File: config.mk
export PLATFORM = ihp-sg13g2
export DESIGN_NAME = svd_host_loader
export DESIGN_NICKNAME = d
export VERILOG_FILES = /design/src/rtl/svd_pkg.sv /design/src/rtl/svd_read_sequencer.sv /design/src/rtl/svd_host_loader.sv
export SDC_FILE = /design/constraint.sdc
export NUM_CORES = 1
export LEC_CHECK = 0
export BUFFER_PORTS_ARGS = -buffer_cell sg13g2_buf_2
export CAP_MARGIN = 40
export CORE_AREA = 25 25 157 160
export DETAILED_ROUTE_END_ITERATION = 8
export DIE_AREA = 0 0 182 185
export GPL_TIMING_DRIVEN = 0
export PLACE_DENSITY = 0.86
export SKIP_CTS_REPAIR_TIMING = 1
export SYNTH_ARGS = -nofsm -noshare
export SYNTH_HDL_FRONTEND = slang
export SYNTH_SLANG_ARGS = --single-unit
File: constraint.sdc
create_clock -name clk -period 2.2 [get_ports clk]
set_input_delay 0.33 -clock clk [delete_from_list [all_inputs] [get_ports clk]]
set_output_delay 0.33 -clock clk [all_outputs]
set_load 0.02 [all_outputs]
File: src/rtl/svd_pkg.sv
// Shared types, widths and helpers for the SVD host loader and its read sequencer.
package svd_pkg;

   typedef enum logic [2:0] {
      IDLE,
      LOAD,
      MASK,
      WAIT_RDY,
      READ
   } state_t;

   localparam int ELEM_W   = 10;
   localparam int BEAT_W   = 5;
   localparam int UV_W     = 8;
   localparam int S_W      = 7;
   localparam int N_ELEM   = 4;
   localparam int LOAD_CYC = 9;

   // Picks the low or high 5-bit half of matrix element k.
   function automatic logic [BEAT_W-1:0] beatOf(input logic [N_ELEM*ELEM_W-1:0] mat,
                                                input logic [1:0] k,
                                                input logic hi);
      logic [ELEM_W-1:0] e;
      e = mat[k*ELEM_W +: ELEM_W];
      return hi ? e[ELEM_W-1:BEAT_W] : e[BEAT_W-1:0];
   endfunction

endpackage

File: src/rtl/svd_read_sequencer.sv
// Read-back sequencer: walks the four result slots (3,2,2,2 cycles), driving oe/sel
// and flagging the last cycle of each slot as the capture point.
module svd_read_sequencer
   import svd_pkg::*;
(
   input  logic       clk,
   input  logic       rst,
   input  logic       go_i,
   output logic       oe_o,
   output logic [1:0] sel_o,
   output logic       cap_o,
   output logic       last_o
);

   logic       active_q;
   logic [3:0] cnt_q;
   logic [1:0] sel_q;

   // Slot k ends at read cycle 2k+2, which gives slot 0 its extra cycle.
   always_comb begin
      cap_o  = active_q && (cnt_q == (4'({sel_q, 1'b0}) + 4'd2));
      last_o = cap_o && (sel_q == 2'd3);
      oe_o   = active_q;
      sel_o  = sel_q;
   end

   always_ff @(posedge clk or negedge rst) begin
      if (!rst) begin
         active_q <= 1'b0;
         cnt_q    <= '0;
         sel_q    <= '0;
      end else if (go_i) begin
         active_q <= 1'b1;
         cnt_q    <= '0;
         sel_q    <= '0;
      end else if (active_q) begin
         if (last_o) begin
            active_q <= 1'b0;
            cnt_q    <= '0;
            sel_q    <= '0;
         end else begin
            cnt_q <= cnt_q + 4'd1;
            if (cap_o) begin
               sel_q <= sel_q + 2'd1;
            end
         end
      end
   end

endmodule

File: src/rtl/svd_host_loader.sv
// Host-side master for the SVD core: loads a 2x2 Q8.2 matrix as 5-bit beats, waits for
// ready, then reads back U/V and S. `define SVD_HOST_TIMEOUT_EN adds a WAIT_RDY timeout.
module svd_host_loader
   import svd_pkg::*;
#(
   parameter int unsigned READY_MASK = 4
`ifdef SVD_HOST_TIMEOUT_EN
   ,
   parameter int unsigned TIMEOUT_CYC = 1024
`endif
) (
   input  logic                       clk,
   input  logic                       rst,
   input  logic                       start,
   input  logic [N_ELEM*ELEM_W-1:0]   mat_i,
   output logic                       busy,
   output logic                       done,
   output logic                       err,
   output logic [N_ELEM*UV_W-1:0]     uv_o,
   output logic [N_ELEM*S_W-1:0]      s_o,
   output logic                       svd_we,
   output logic                       svd_oe,
   output logic [1:0]                 svd_sel,
   output logic [BEAT_W-1:0]          svd_data,
   input  logic                       svd_ready,
   input  logic [UV_W-1:0]            svd_uv,
   input  logic [S_W-1:0]             svd_s
);

   localparam int MaskW = (READY_MASK > 1) ? $clog2(READY_MASK) : 1;

   state_t                      state_q;
   logic [N_ELEM*ELEM_W-1:0]    mat_q;
   logic [3:0]                  beat_q;
   logic [MaskW-1:0]            mask_q;
   logic                        busy_q;
   logic                        done_q;
   logic                        we_q;
   logic [1:0]                  sel_q;
   logic [BEAT_W-1:0]           data_q;
   logic [BEAT_W-1:0]           data_d;
   logic [N_ELEM*UV_W-1:0]      uv_q;
   logic [N_ELEM*S_W-1:0]       s_q;
   logic                        rdGo;
   logic                        rdOe;
   logic [1:0]                  rdSel;
   logic                        rdCap;
   logic                        rdLast;
`ifdef SVD_HOST_TIMEOUT_EN
   logic                        err_q;
   logic [15:0]                 tmo_q;
`endif

   // Beat n+1 carries element n>>1; odd n means the next beat is the upper half.
   always_comb begin
      data_d = beatOf(mat_q, beat_q[2:1], beat_q[0]);
      rdGo   = (state_q == WAIT_RDY) && svd_ready;
   end

   svd_read_sequencer u_rdseq (
      .clk    (clk),
      .rst    (rst),
      .go_i   (rdGo),
      .oe_o   (rdOe),
      .sel_o  (rdSel),
      .cap_o  (rdCap),
      .last_o (rdLast)
   );

   always_ff @(posedge clk or negedge rst) begin
      if (!rst) begin
         state_q <= IDLE;
         mat_q   <= '0;
         beat_q  <= '0;
         mask_q  <= '0;
         busy_q  <= 1'b0;
         done_q  <= 1'b0;
         we_q    <= 1'b0;
         sel_q   <= '0;
         data_q  <= '0;
`ifdef SVD_HOST_TIMEOUT_EN
         err_q   <= 1'b0;
         tmo_q   <= '0;
`endif
      end else begin
         done_q <= 1'b0;
         unique case (state_q)
            IDLE: begin
               if (start) begin
                  state_q <= LOAD;
                  mat_q   <= mat_i;
                  busy_q  <= 1'b1;
                  we_q    <= 1'b1;
                  sel_q   <= '0;
                  data_q  <= '0;
                  beat_q  <= '0;
`ifdef SVD_HOST_TIMEOUT_EN
                  err_q   <= 1'b0;
`endif
               end
            end
            LOAD: begin
               if (beat_q == 4'(LOAD_CYC - 1)) begin
                  state_q <= MASK;
                  we_q    <= 1'b0;
                  sel_q   <= '0;
                  data_q  <= '0;
                  mask_q  <= '0;
               end else begin
                  beat_q <= beat_q + 4'd1;
                  sel_q  <= beat_q[2:1];
                  data_q <= data_d;
               end
            end
            MASK: begin
               if (mask_q == MaskW'(READY_MASK - 1)) begin
                  state_q <= WAIT_RDY;
`ifdef SVD_HOST_TIMEOUT_EN
                  tmo_q   <= '0;
`endif
               end else begin
                  mask_q <= mask_q + 1'b1;
               end
            end
            WAIT_RDY: begin
               if (svd_ready) begin
                  state_q <= READ;
               end
`ifdef SVD_HOST_TIMEOUT_EN
               else if (tmo_q == 16'(TIMEOUT_CYC - 1)) begin
                  state_q <= IDLE;
                  err_q   <= 1'b1;
                  done_q  <= 1'b1;
                  busy_q  <= 1'b0;
               end else begin
                  tmo_q <= tmo_q + 16'd1;
               end
`endif
            end
            READ: begin
               if (rdLast) begin
                  state_q <= IDLE;
                  done_q  <= 1'b1;
                  busy_q  <= 1'b0;
               end
            end
            default: state_q <= IDLE;
         endcase
      end
   end

   // Result lanes are overwritten one by one as each read slot closes.
   always_ff @(posedge clk or negedge rst) begin
      if (!rst) begin
         uv_q <= '0;
         s_q  <= '0;
      end else if (rdCap) begin
         uv_q[rdSel*UV_W +: UV_W] <= svd_uv;
         s_q[rdSel*S_W +: S_W]    <= svd_s;
      end
   end

   assign busy     = busy_q;
   assign done     = done_q;
   assign uv_o     = uv_q;
   assign s_o      = s_q;
   assign svd_we   = we_q;
   assign svd_oe   = rdOe;
   assign svd_sel  = sel_q | rdSel;
   assign svd_data = data_q;
`ifdef SVD_HOST_TIMEOUT_EN
   assign err      = err_q;
`else
   assign err      = 1'b0;
`endif

endmodule

# Word level (Yosys, flattened, before mapping)
# Index checks and enable logic that the tools add are counted.
totals:
  out_inout_bits: 72
  register_bits: 126
  in_bits: 59
  word_cells: 99
op_classes:
  n_mul: 2
  n_mux: 38
  n_eq_ne: 15
  n_reduce_logical: 17
  shifts: 5
  n_addsub: 7
  n_bitwise: 1
ops:
  columns: ["operator", "count"]
  rows:
  - ["$neg 5->34", 2]
  - ["$shiftx 40x7->10", 1]
  - ["$shift 7x34->28 const A", 1]
  - ["$shift 8x34->32 const A", 1]
  - ["$shiftx 7x34->28", 1]
  - ["$shiftx 8x34->32", 1]
  - ["$bwmux 32", 1]
  - ["$bwmux 28", 1]
  - ["$mux 4", 5]
  - ["$mux 2", 8]
  - ["$mux 3", 5]
  - ["$mux 5", 3]
  - ["$pmux 3 s5", 1]
  - ["$ne 2x2->1 const B", 7]
  - ["$reduce_and 3->1", 4]
  - ["$mul 2x3->5 const B", 2]
  - ["$pmux 5 s2", 1]
  - ["$add 4x1->4 const B", 2]
  - ["$mux 1", 8]
  - ["$pmux 2 s2", 2]
  - ["$pmux 4 s2", 1]
  - ["$reduce_bool 2->1", 4]
  - ["$eq 3x2->1 const B", 2]
  - ["$reduce_and 2->1", 3]
  - ["other kinds (13)", 18]

# Logic depth before layout (Yosys ltp)
# Gate-level depths: netlist of the first run.
depth:
  depth_word: 7
  depth_mapped: 6
  ltp_nobuf: 4

# Hierarchy
# From an unflattened synthesis of the first run, not the netlist that was laid out.
unflattened:
  cells_unflattened: 409
  hier_area_um2: 10071.4
modules_own_cells:
  columns: ["mod", "seq_area_each_um2", "area_per_inst_um2", "instances", "cells_each"]
  rows:
  - ["svd_host_loader", 5829.7, 9329.5, 1, 362]
  - ["svd_read_sequencer", 342.9, 742.0, 1, 47]

# Least setup slack after synthesis of the first run
# Ideal clock, no wire load.
synth_timing:
  kind: "register to register"
  start: "register u_rdseq.active_q, in the netlist u_rdseq.oe_o"
  end: "register s_q[5], in the netlist s_o[5]"
  stages_incl_launch_ff: 7
  setup_ns: 0.122
  path_buffers: 2
  synth_period_minus_slack_ns: 1.372
  path_slack_ns: 0.828
  arrival_time_ns: 1.250
  required_ns: 2.078
  path_cell_list: "dfrbpq_1 buf_16 nor2b_2 nand3b_1 nor4_2 buf_8 mux2_1"
synth_between:
  elab_chain_cells: 1
synth_rtl:
  columns: ["item", "line_no", "source"]
  rows:
  - ["start: declaration", "svd_read_sequencer.sv:15", "logic active_q;"]
  - ["start signal: assignment", "svd_read_sequencer.sv:29", "active_q <= 1'b0;"]
  - ["start signal: assignment", "svd_read_sequencer.sv:33", "active_q <= 1'b1;"]
  - ["start signal: assignment", "svd_read_sequencer.sv:38", "active_q <= 1'b0;"]
  - ["$logic_and 1x1->1", "svd_read_sequencer.sv:21", "cap_o = active_q && (cnt_q == (4'({sel_q, 1'b0}) + 4'd2));"]
  - ["end signal: indexed assignment", "svd_host_loader.sv:159", "s_q[rdSel*S_W +: S_W] <= svd_s;"]
  - ["end: declaration", "svd_host_loader.sv:43", "logic [N_ELEM*S_W-1:0] s_q;"]
# No other way between the ends.
# A chain may end at the register's enable or synchronous reset.

# Final worst setup path of the first run
layout_timing:
  start: "register u_rdseq.active_q, in the netlist u_rdseq.oe_o"
  end: "register uv_q[0], in the netlist uv_o[0]"
layout_between:
  elab_chain_cells: 1
layout_rtl:
  columns: ["item", "line_no", "source"]
  rows:
  - ["$logic_and 1x1->1", "svd_read_sequencer.sv:21", null]
  - ["end signal: indexed assignment", "svd_host_loader.sv:158", "uv_q[rdSel*UV_W +: UV_W] <= svd_uv;"]
  - ["end: declaration", "svd_host_loader.sv:42", "logic [N_ELEM*UV_W-1:0] uv_q;"]
# No other way between the ends.

==> results.rst, run 1 <==
.. list-table::
   :header-rows: 1

   * - Metric
     - Value
   * - Outcome
     - finished, violations left
   * - Violations in the final reports
     - fanout limit
   * - Final #Nets
     - 688
   * - Maximum number of pins on one net before global-route repair
     - 17
   * - Fill cell count
     - 719
   * - Share of layout cells above drive strength 1
     - 0.312
   * - Worst relative slew slack
     - 0.830
   * - Skew final
     - 0.00715 ns
   * - Area added between synthesis and finish
     - 23.4%
   * - Final Instance Area
     - 12300 um2
   * - Clock latency on the worst-skew pair
     - 0.42 ns
   * - Mean number of vias per cell
     - 6.26
   * - Pins over their fanout limit
     - 1
   * - Crit path max fanout
     - 8
   * - Via count
     - 3939
   * - Setup-violating endpoint count in the final report
     - 0
   * - Antenna cells
     - 0
   * - Final setup margin
     - 0.436 ns
   * - Worst Setup End Kind
     - register
   * - Synthesis-stage register bit count
     - 126
   * - Clock period minus final worst setup slack
     - 1.76 ns
   * - All-layer global routing usage
     - 0.0858
   * - Area of placed instances
     - 11400 um2
   * - Cell type contributing the most total cell area after synthesis
     - sg13g2_dfrbpq_1
   * - Sinks on Clock Net
     - 126
   * - Slew at the pin closest to its max-slew limit
     - 0.426 ns
   * - Share of power burned in registers
     - 0.527
   * - Final Core Density
     - 0.705
   * - Post-route worst hold slack
     - 0.0965 ns
   * - Most frequent cells in the layout
     - sg13g2_buf_2 (132), sg13g2_dfrbpq_1 (126), sg13g2_mux2_1 (97), sg13g2_buf_1 (63), sg13g2_buf_4 (33)
   * - IO buf count
     - 129
   * - Total power of the final layout
     - 9.09 mW
   * - Synthesized netlist net count
     - 468
   * - Iteration-0 DRC count of the detailed router
     - 227
   * - Unrepaired setup endpoints after global routing
     - false
   * - Total Negative Setup Slacks
     - 0 ns
   * - Vert. Die Dim
     - 185 um
   * - Antenna violations before repair
     - 0
   * - Yosys warning count
     - 1
   * - Arrival time at the worst endpoint
     - 2.07 ns
   * - Worst hold path type
     - in -> reg
   * - Biggest area contributors in the synthesized netlist
     - sg13g2_dfrbpq_1 (62%), sg13g2_mux2_1 (18%), sg13g2_mux4_1 (1.9%), sg13g2_buf_1 (1.7%), sg13g2_nand2_1 (1.7%)
   * - Net Sw Power
     - 2.27 mW
   * - Post-Place Setup Slack
     - 0.430 ns
   * - Sw Share
     - 0.249
   * - Initial cell density of the core
     - 0.571
   * - Instance count of the mapped netlist
     - 409
   * - Syn avg cell area
     - 24.3 um2
   * - Antenna viol nets, final
     - 0
   * - Pwr/cell area
     - 741 nW/um2
   * - Tapcell count
     - 0
   * - CTS clk-pin slew, worst paths
     - 0.04 ns
   * - Seq/Total Area, Yosys
     - 0.621
   * - Number of failing hold endpoints at the final stage
     - 0
   * - First-pass iteration count of the detailed router
     - 4
   * - Wire length of the first global-routing pass
     - 32100 um
   * - Cell variety after synth
     - 33
   * - Floorplan die width
     - 182 um
   * - Full die area
     - 33700 um2
   * - Routed Wire Length
     - 21300 um
   * - GRT overflow
     - 0
   * - CTS tree
     - done
   * - MaxCap Viol Count
     - 0
   * - Number of CTS-inserted buffers
     - 49
   * - Number of I/O pins
     - 131
   * - CTS Buffer Depth
     - 3
   * - Number of instances in the placed design
     - 578
   * - Upper clock frequency limit
     - 567 MHz
   * - Startpoint class of the critical path
     - register
   * - Filler-free cell count of the finished design
     - 629
   * - Combinational cell fraction of total power
     - 0.281
   * - DRC viols
     - 0
   * - Post-DP HPWL
     - 16000 um
   * - Cell leakage power
     - 425 nW
   * - Relative contribution of the clock network to total power
     - 0.192
   * - Number of levels in the clock H-tree
     - 5
   * - Final worst-path cycle share
     - 0.802
   * - Routability congestion estimate
     - 0.585
   * - Std-Cell Core Area
     - 17400 um2
   * - Num rows
     - 35
   * - Worst IR drop on VDD
     - 0.00508 V
   * - Buffer type at the clock tree root
     - sg13g2_buf_4
   * - Data required time at the worst endpoint
     - 2.50 ns
   * - Portion of synthesized cell area occupied by the leading cell type
     - 0.621
   * - Post-synthesis cell area
     - 9940 um2
   * - Via count of the first global-routing pass
     - 4243
   * - Routed len/inst
     - 33.8 um
   * - Classification of the worst setup path
     - reg -> reg
   * - Number of slew-limit violations in the final report
     - 0
   * - Internal power component
     - 6.83 mW
   * - Most frequent standard cell in the layout excluding fill and tap cells
     - sg13g2_buf_2
-- flip-flops by register name (all words and copies together) (netlist names) --
signal and flops:
uv_o 32, done 1, s_o 28, u_rdseq.sel_o 2
beat_q 4, svd_data 5, mat_q 40, svd_we 1
u_rdseq.cnt_q 4, busy 1, state_q 3, mask_q 2
u_rdseq.oe_o 1, sel_q 2
-- per-layer routing --
metal	track usage	vias up	routed length, um
Metal3	0.140	88	10100
Metal4	0.000270	0	500
Metal1	-	1979	-
Metal2	0.212	1872	10700
Metal5	0	-	0
-- layout make-up --
type	count	area, um2	area share
Sequential cell	126	6170	0.503
Multi-Input combinational cell	242	3360	0.274
Timing Repair Buffer	169	1460	0.119
Clock buffer	49	856	0.0698
Buffer	31	356	0.0290
Inverter	9	49.0	0.00399
Clock inverter	2	10.9	0.000887
Tie cell	1	7.26	0.000592
-- cells in the mapped netlist, drive strengths merged --
master  count
or4         2
nor2       11
and2        3
a21oi       6
and3        1
or2         4
buf        31
nand4      10
o21ai      15
a22oi       4
nor2b      10
tielo       1
dfrbpq    126
nor4        2
nand2b     14
a221oi      2
mux2      103
xor2        2
nor3        6
nand2      23
a21o        4
nand3b      2
xnor2       3
mux4        5
inv         9
nand3      10
-- cell families (layout without fill, tap and decap cells) --
family	Yosys count	count (layout)	synth area share
buffers and inverters	40	260	0.0407
DFF	126	126	0.621
xor gates and xnor gates	5	5	0.00730
and+or+nand+nor	98	98	0.0905
AOI/OAI and AO/OA	31	31	0.0316
muxes	108	108	0.208
other	1	1	0.000730
-- path summary, 6_finish.rpt --
| kind | from | endpoint | slack (ns) | cells past startpoint |
|---|---|---|---|---|
| hold reg to reg | svd_data[0]$_DFFE_PN0P_ | svd_data[0]$_DFFE_PN0P_ | 0.29 | 2 |
| setup reg to reg | u_rdseq.oe_o$_DFF_PN0_ | uv_o[0]$_DFFE_PN0P_ | 0.44 | 7 |
| setup / recovery | u_rdseq.oe_o$_DFF_PN0_ | uv_o[0]$_DFFE_PN0P_ | 0.44 | 7 |
| hold / removal | mat_i[0] | mat_q[0]$_DFFE_PN0P_ | 0.1 | 2 |
| min in group asynchronous | rst | u_rdseq.oe_o$_DFF_PN0_ | 0.42 | 3 |
| max in group asynchronous | rst | uv_o[27]$_DFFE_PN0P_ | 0.85 | 7 |
-- critical path: stages (launching register included) --
cell	delay [ns]
sg13g2_dfrbpq_1	0.23
sg13g2_buf_16	0.10
sg13g2_nor2b_2	0.10
sg13g2_nand3b_1	0.18
sg13g2_nor4_2	0.38
sg13g2_buf_8	0.18
sg13g2_buf_1	0.25
sg13g2_mux2_1	0.22
-- power by group through the flow --
stage / sequential [mW] / clock, mW / combinational, mW
after floorplan: 4.97 / 0 / 1.44
after global placement: 4.79 / 0 / 2.42
after detailed placement: 4.81 / 0 / 2.55
after CTS: 4.80 / 1.76 / 2.57
after global routing: 4.86 / 1.88 / 2.77
final: 4.79 / 1.75 / 2.56
Power figures use the tool's default switching activity.
==> run 2, diff against run 1 <==
CORE_AREA = 25 25 169 172   (was 25 25 157 160)
DIE_AREA = 0 0 194 197   (was 0 0 182 185)
PLACE_DENSITY = 0.77   (was 0.86)
clock period = 1.6 ns   (was 2.2 ns; I/O delays follow)
==> results.rst, run 2 (synthesis results as in run 1) <==
.. list-table::
   :header-rows: 1

   * - Metric
     - Value
   * - Outcome
     - finished, violations left
   * - Violations in the final reports
     - fanout limit
   * - Tapcell count
     - 0
   * - Setup-violating endpoint count in the final report
     - 0
   * - Sinks on Clock Net
     - 126
   * - First-pass iteration count of the detailed router
     - 4
   * - DRC viols
     - 0
   * - All-layer global routing usage
     - 0.0765
   * - Antenna viol nets, final
     - 0
   * - Routed Wire Length
     - 21600 um
   * - Worst IR drop on VDD
     - 0.0100 V
   * - Startpoint of the lowest-slack register-to-register path
     - u_rdseq.oe_o$_DFF_PN0_
   * - Num rows
     - 38
   * - Number of slew-limit violations in the final report
     - 0
   * - Worst Setup End Kind
     - register
   * - Skew final
     - 0.00813 ns
   * - Number of flip-flops under the largest register name
     - 40
   * - Multi-input gate area in the final layout
     - 3360 um2
   * - Antenna cells
     - 0
   * - CTS tree
     - done
   * - Clock period minus final worst setup slack
     - 1.52 ns
   * - Clock latency on the worst-skew pair
     - 0.36 ns
   * - Routability congestion estimate
     - 0.559
   * - Cell leakage power
     - 603 nW
   * - Slew at the pin closest to its max-slew limit
     - 0.370 ns
   * - Startpoint class of the critical path
     - register
   * - Maximum number of pins on one net before global-route repair
     - 17
   * - Hold Path Origin
     - mat_i[38]
   * - Floorplan die width
     - 194 um
   * - Final #Nets
     - 695
   * - Pins over their fanout limit
     - 1
   * - Mean number of vias per cell
     - 6.12
   * - Crit path max fanout
     - 8
   * - CTS Buffer Depth
     - 3
   * - Storage element area
     - 6170 um2
   * - Delay contributed by the slowest stage of the critical path
     - 0.28 ns
   * - Pwr/cell area
     - 1100 nW/um2
   * - Total power of the final layout
     - 14.3 mW
   * - Number of failing hold endpoints at the final stage
     - 0
   * - Full die area
     - 38200 um2
   * - Number of levels in the clock H-tree
     - 5
   * - Most frequent standard cell in the layout excluding fill and tap cells
     - sg13g2_buf_2
   * - MaxCap Viol Count
     - 0
   * - Kind of cell adding the most delay to the critical path
     - simple AND/OR/NAND/NOR gates
   * - Iteration-0 DRC count of the detailed router
     - 179
   * - Initial cell density of the core
     - 0.482
   * - Routed len/inst
     - 34.0 um
   * - Most frequent cells in the layout
     - sg13g2_buf_2 (134), sg13g2_dfrbpq_1 (126), sg13g2_mux2_1 (97), sg13g2_buf_1 (68), sg13g2_buf_8 (36)
   * - IO buf count
     - 129
   * - Fill cell count
     - 917
   * - Share of layout cells above drive strength 1
     - 0.313
   * - Via count of the first global-routing pass
     - 4254
   * - Antenna violations before repair
     - 0
   * - Number of I/O pins
     - 131
   * - Worst relative slew slack
     - 0.853
   * - GRT overflow
     - 0
   * - Worst hold path type
     - in -> reg
   * - Wire length of the first global-routing pass
     - 32500 um
   * - Std-Cell Core Area
     - 20600 um2
   * - Area added between synthesis and finish
     - 30.5%
   * - Classification of the worst setup path
     - reg -> reg
   * - Final worst-path cycle share
     - 0.947
   * - Upper clock frequency limit
     - 660 MHz
   * - Register name with the most flops
     - mat_q
   * - Buffer type at the clock tree root
     - sg13g2_buf_8
   * - Final Core Density
     - 0.629
   * - Vert. Die Dim
     - 197 um
   * - Arrival time at the worst endpoint
     - 1.76 ns
   * - First element of the critical path
     - u_rdseq.oe_o$_DFF_PN0_
   * - Worst-path cell chain
     - buf_16 -> nor2b_2 -> nand3b_1 -> nor4_2 -> buf_8 -> buf_2 -> mux2_1
   * - CTS clk-pin slew, worst paths
     - 0.03 ns
   * - Number of buffers and inverters on the critical path
     - 3
   * - Number of CTS-inserted buffers
     - 49
   * - Data required time at the worst endpoint
     - 1.84 ns
   * - Via count
     - 3893
   * - Max stage delay cell, worst path
     - sg13g2_nor4_2
   * - Post-DP HPWL
     - 16200 um
run 2: changes by cell type in the layout (fill, tap and decap cells not counted):
cell	delta
sg13g2_buf_4	-33
sg13g2_buf_8	+17
sg13g2_buf_16	+16
sg13g2_buf_1	+5
sg13g2_buf_2	+2
sg13g2_nand2_1	-1
sg13g2_nand2_2	+1
run 2: path summary, 6_finish.rpt:
check                                           to  slack, ns  cells after the start
setup / recovery               uv_o[0]$_DFFE_PN0P_       0.08                      7
hold / removal               mat_q[38]$_DFFE_PN0P_       0.07                      2
setup reg to reg               uv_o[0]$_DFFE_PN0P_       0.08                      7
hold reg to reg            svd_data[2]$_DFFE_PN0P_       0.29                      2
max in group asynchronous    mat_q[11]$_DFFE_PN0P_       0.57                      5
min in group asynchronous     uv_o[27]$_DFFE_PN0P_       0.46                      3
run 2: power by group:
part           total, mW  switching [mW]  internal, mW
logic               3.52            1.71          1.81
clock network       4.15            1.19          2.96
registers           6.59           0.473          6.11
run 2: per-stage QoR:
step	cell area [um2]	TNS [ns]	worst slack, ns	hold slack (ns)	instances
final	13000	0	0.0840	0.0732	636
after detailed placement	11400	-2.52	-0.220	0.280	579
after CTS	12900	-2.86	-0.249	0.0488	630
after floorplan	9940	0	0.228	0.289	409
after global placement	11100	-41.35	-0.363	0.276	538
after global routing	13000	-0.000169	-0.000169	0.0444	636
run 2: worst register-to-register path, stage by stage (launching register included):
cell             delay, ns
sg13g2_dfrbpq_1       0.22
sg13g2_buf_16         0.10
sg13g2_nor2b_2        0.11
sg13g2_nand3b_1       0.19
sg13g2_nor4_2         0.28
sg13g2_buf_8          0.14
sg13g2_buf_2          0.17
sg13g2_mux2_1         0.20
run 2: per-layer routing:
metal   wire length, um  vias to the layer above  global-route usage
Metal4              438                        0             0.00173
Metal2            10700                     1817               0.179
Metal1                -                     2008                   -
Metal5                0                        -                   0
Metal3            10500                       68               0.130
run 2: cell type report:
cell class,instances,area share
Sequential cell,126,0.476
Multi-Input combinational cell,242,0.259
Clock buffer,49,0.116
Clock inverter,2,0.000839
Tie cell,1,0.000559
Timing Repair Buffer,176,0.117
Buffer,31,0.0274
Inverter,9,0.00378
==> run 3, diff against run 2 <==
CAP_MARGIN = 0   (was 40)
CELL_PAD_IN_SITES_DETAIL_PLACEMENT = 1   (was not set)
CELL_PAD_IN_SITES_GLOBAL_PLACEMENT = 1   (was not set)
CORE_AREA = 25 25 182 185   (was 25 25 169 172)
DIE_AREA = 0 0 207 210   (was 0 0 194 197)
PLACE_DENSITY = not set   (was 0.77)
PLACE_DENSITY_LB_ADDON = 0.1   (was not set)
==> results.rst, run 3 (synthesis results as in run 1) <==
.. list-table::
   :header-rows: 1

   * - Metric
     - Value
   * - Outcome
     - finished, violations left
   * - Violations in the final reports
     - fanout limit
   * - Skew final
     - 0.00519 ns
   * - Number of CTS-inserted buffers
     - 49
   * - Most frequent standard cell in the layout excluding fill and tap cells
     - sg13g2_buf_2
   * - Area of placed instances
     - 11400 um2
   * - Antenna viol nets, final
     - 0
   * - Number of levels in the clock H-tree
     - 5
   * - Initial cell density of the core
     - 0.410
   * - Data required time at the worst endpoint
     - 1.85 ns
   * - CTS tree
     - done
   * - Startpoint class of the critical path
     - register
   * - Worst-path cell chain
     - buf_16 -> nor2b_2 -> nand3b_1 -> nor3_2 -> buf_8 -> buf_1 -> mux2_1
   * - Crit path max fanout
     - 8
   * - Worst hold path type
     - in -> reg
   * - Register name with the most flops
     - mat_q
   * - Iteration-0 DRC count of the detailed router
     - 119
   * - Delay contributed by the slowest stage of the critical path
     - 0.23 ns
   * - Num rows
     - 41
   * - Most frequent cells in the layout
     - sg13g2_buf_2 (133), sg13g2_dfrbpq_1 (126), sg13g2_mux2_1 (97), sg13g2_buf_1 (69), sg13g2_buf_8 (36)
   * - MaxCap Viol Count
     - 0
   * - Number of failing hold endpoints at the final stage
     - 0
   * - Final setup margin
     - 0.0957 ns
   * - Antenna cells
     - 0
   * - Post-route worst hold slack
     - 0.0652 ns
   * - Final #Nets
     - 695
   * - Tapcell count
     - 0
   * - Classification of the worst setup path
     - reg -> reg
   * - Pins over their fanout limit
     - 1
   * - Pwr/cell area
     - 1100 nW/um2
   * - First-pass iteration count of the detailed router
     - 4
   * - Final Core Density
     - 0.535
   * - Full die area
     - 43500 um2
   * - Max stage delay cell, worst path
     - sg13g2_buf_1
   * - Vert. Die Dim
     - 210 um
   * - Via count
     - 3832
   * - Maximum number of pins on one net before global-route repair
     - 17
   * - All-layer global routing usage
     - 0.0687
   * - Final worst-path cycle share
     - 0.940
   * - Antenna violations before repair
     - 0
   * - Mean number of vias per cell
     - 6.03
   * - Number of slew-limit violations in the final report
     - 0
   * - Clock period minus final worst setup slack
     - 1.50 ns
   * - DRC viols
     - 0
   * - Total power of the final layout
     - 14.2 mW
   * - Sinks on Clock Net
     - 126
   * - Via count of the first global-routing pass
     - 4364
   * - Routability congestion estimate
     - 0.565
   * - Arrival time at the worst endpoint
     - 1.75 ns
   * - Cell leakage power
     - 764 nW
   * - Kind of cell adding the most delay to the critical path
     - simple AND/OR/NAND/NOR gates
   * - Upper clock frequency limit
     - 665 MHz
   * - Slew at the pin closest to its max-slew limit
     - 0.362 ns
   * - Post-Place Setup Slack
     - -0.226 ns
   * - Final Instance Area
     - 13000 um2
   * - Post-DP HPWL
     - 17100 um
   * - Worst Setup End Kind
     - register
   * - GRT overflow
     - 0
   * - Area added between synthesis and finish
     - 30.5%
   * - Routed Wire Length
     - 22400 um
   * - Number of I/O pins
     - 131
   * - Share of layout cells above drive strength 1
     - 0.311
   * - CTS Buffer Depth
     - 3
   * - Number of buffers and inverters on the critical path
     - 3
   * - Wire length of the first global-routing pass
     - 33000 um
   * - Setup-violating endpoint count in the final report
     - 0
   * - Buffer type at the clock tree root
     - sg13g2_buf_8
   * - Floorplan die width
     - 207 um
   * - Clock latency on the worst-skew pair
     - 0.37 ns
   * - CTS clk-pin slew, worst paths
     - 0.02 ns
   * - Worst relative slew slack
     - 0.856
   * - Routed len/inst
     - 35.2 um
   * - Number of flip-flops under the largest register name
     - 40
   * - Unrepaired setup endpoints after global routing
     - false
   * - Std-Cell Core Area
     - 24300 um2
   * - IO buf count
     - 129
   * - Worst IR drop on VDD
     - 0.0238 V
[run 3: per-stage QoR]
step	setup TNS, ns	cells
floorplan	0	409
global placement	-53.98	538
detailed placement	-2.61	580
CTS	-2.61	631
global route	0	636
finish	0	636
[run 3: area by class of cell]
type	count	area, um2
fill	1455	11300
sequential	126	6170
multi-input combinational	242	3360
timing repair buffer	176	1510
clock buffer	49	1500
buffer	31	356
inverter	9	49.0
clock inverter	2	10.9
tie	1	7.26
[run 3: path summary, 6_finish.rpt]
path	cells after the start	end	slack (ns)	from
hold / removal	2	mat_q[9]$_DFFE_PN0P_	0.07	mat_i[9]
hold reg to reg	2	busy$_DFFE_PN0P_	0.30	busy$_DFFE_PN0P_
setup reg to reg	7	uv_o[21]$_DFFE_PN0P_	0.1	u_rdseq.oe_o$_DFF_PN0_
min in group asynchronous	2	s_o[5]$_DFFE_PN0P_	0.24	rst
max in group asynchronous	5	mat_q[22]$_DFFE_PN0P_	0.63	rst
setup / recovery	7	uv_o[21]$_DFFE_PN0P_	0.1	u_rdseq.oe_o$_DFF_PN0_
[run 3: routing by layer]
metal,vias to the layer above,wire (um),share of wire,track usage
Metal5,-,0,0,0
Metal4,0,115,0.0051,0.000897
Metal3,20,10600,0.47,0.115
Metal1,1996,-,-,-
Metal2,1816,11700,0.52,0.163
[run 3: power breakdown]
group	switching [mW]	total, mW	internal [mW]
logic	1.70	3.51	1.81
registers	0.462	6.58	6.11
clock network	1.18	4.14	2.96
total	3.35	14.2	10.9
[run 3: worst register-to-register path: stages, from the launching register on]
cell             delay [ns]
sg13g2_dfrbpq_1        0.22
sg13g2_buf_16          0.10
sg13g2_nor2b_2         0.11
sg13g2_nand3b_1        0.18
sg13g2_nor3_2          0.19
sg13g2_buf_8           0.13
sg13g2_buf_1           0.23
sg13g2_mux2_1          0.22
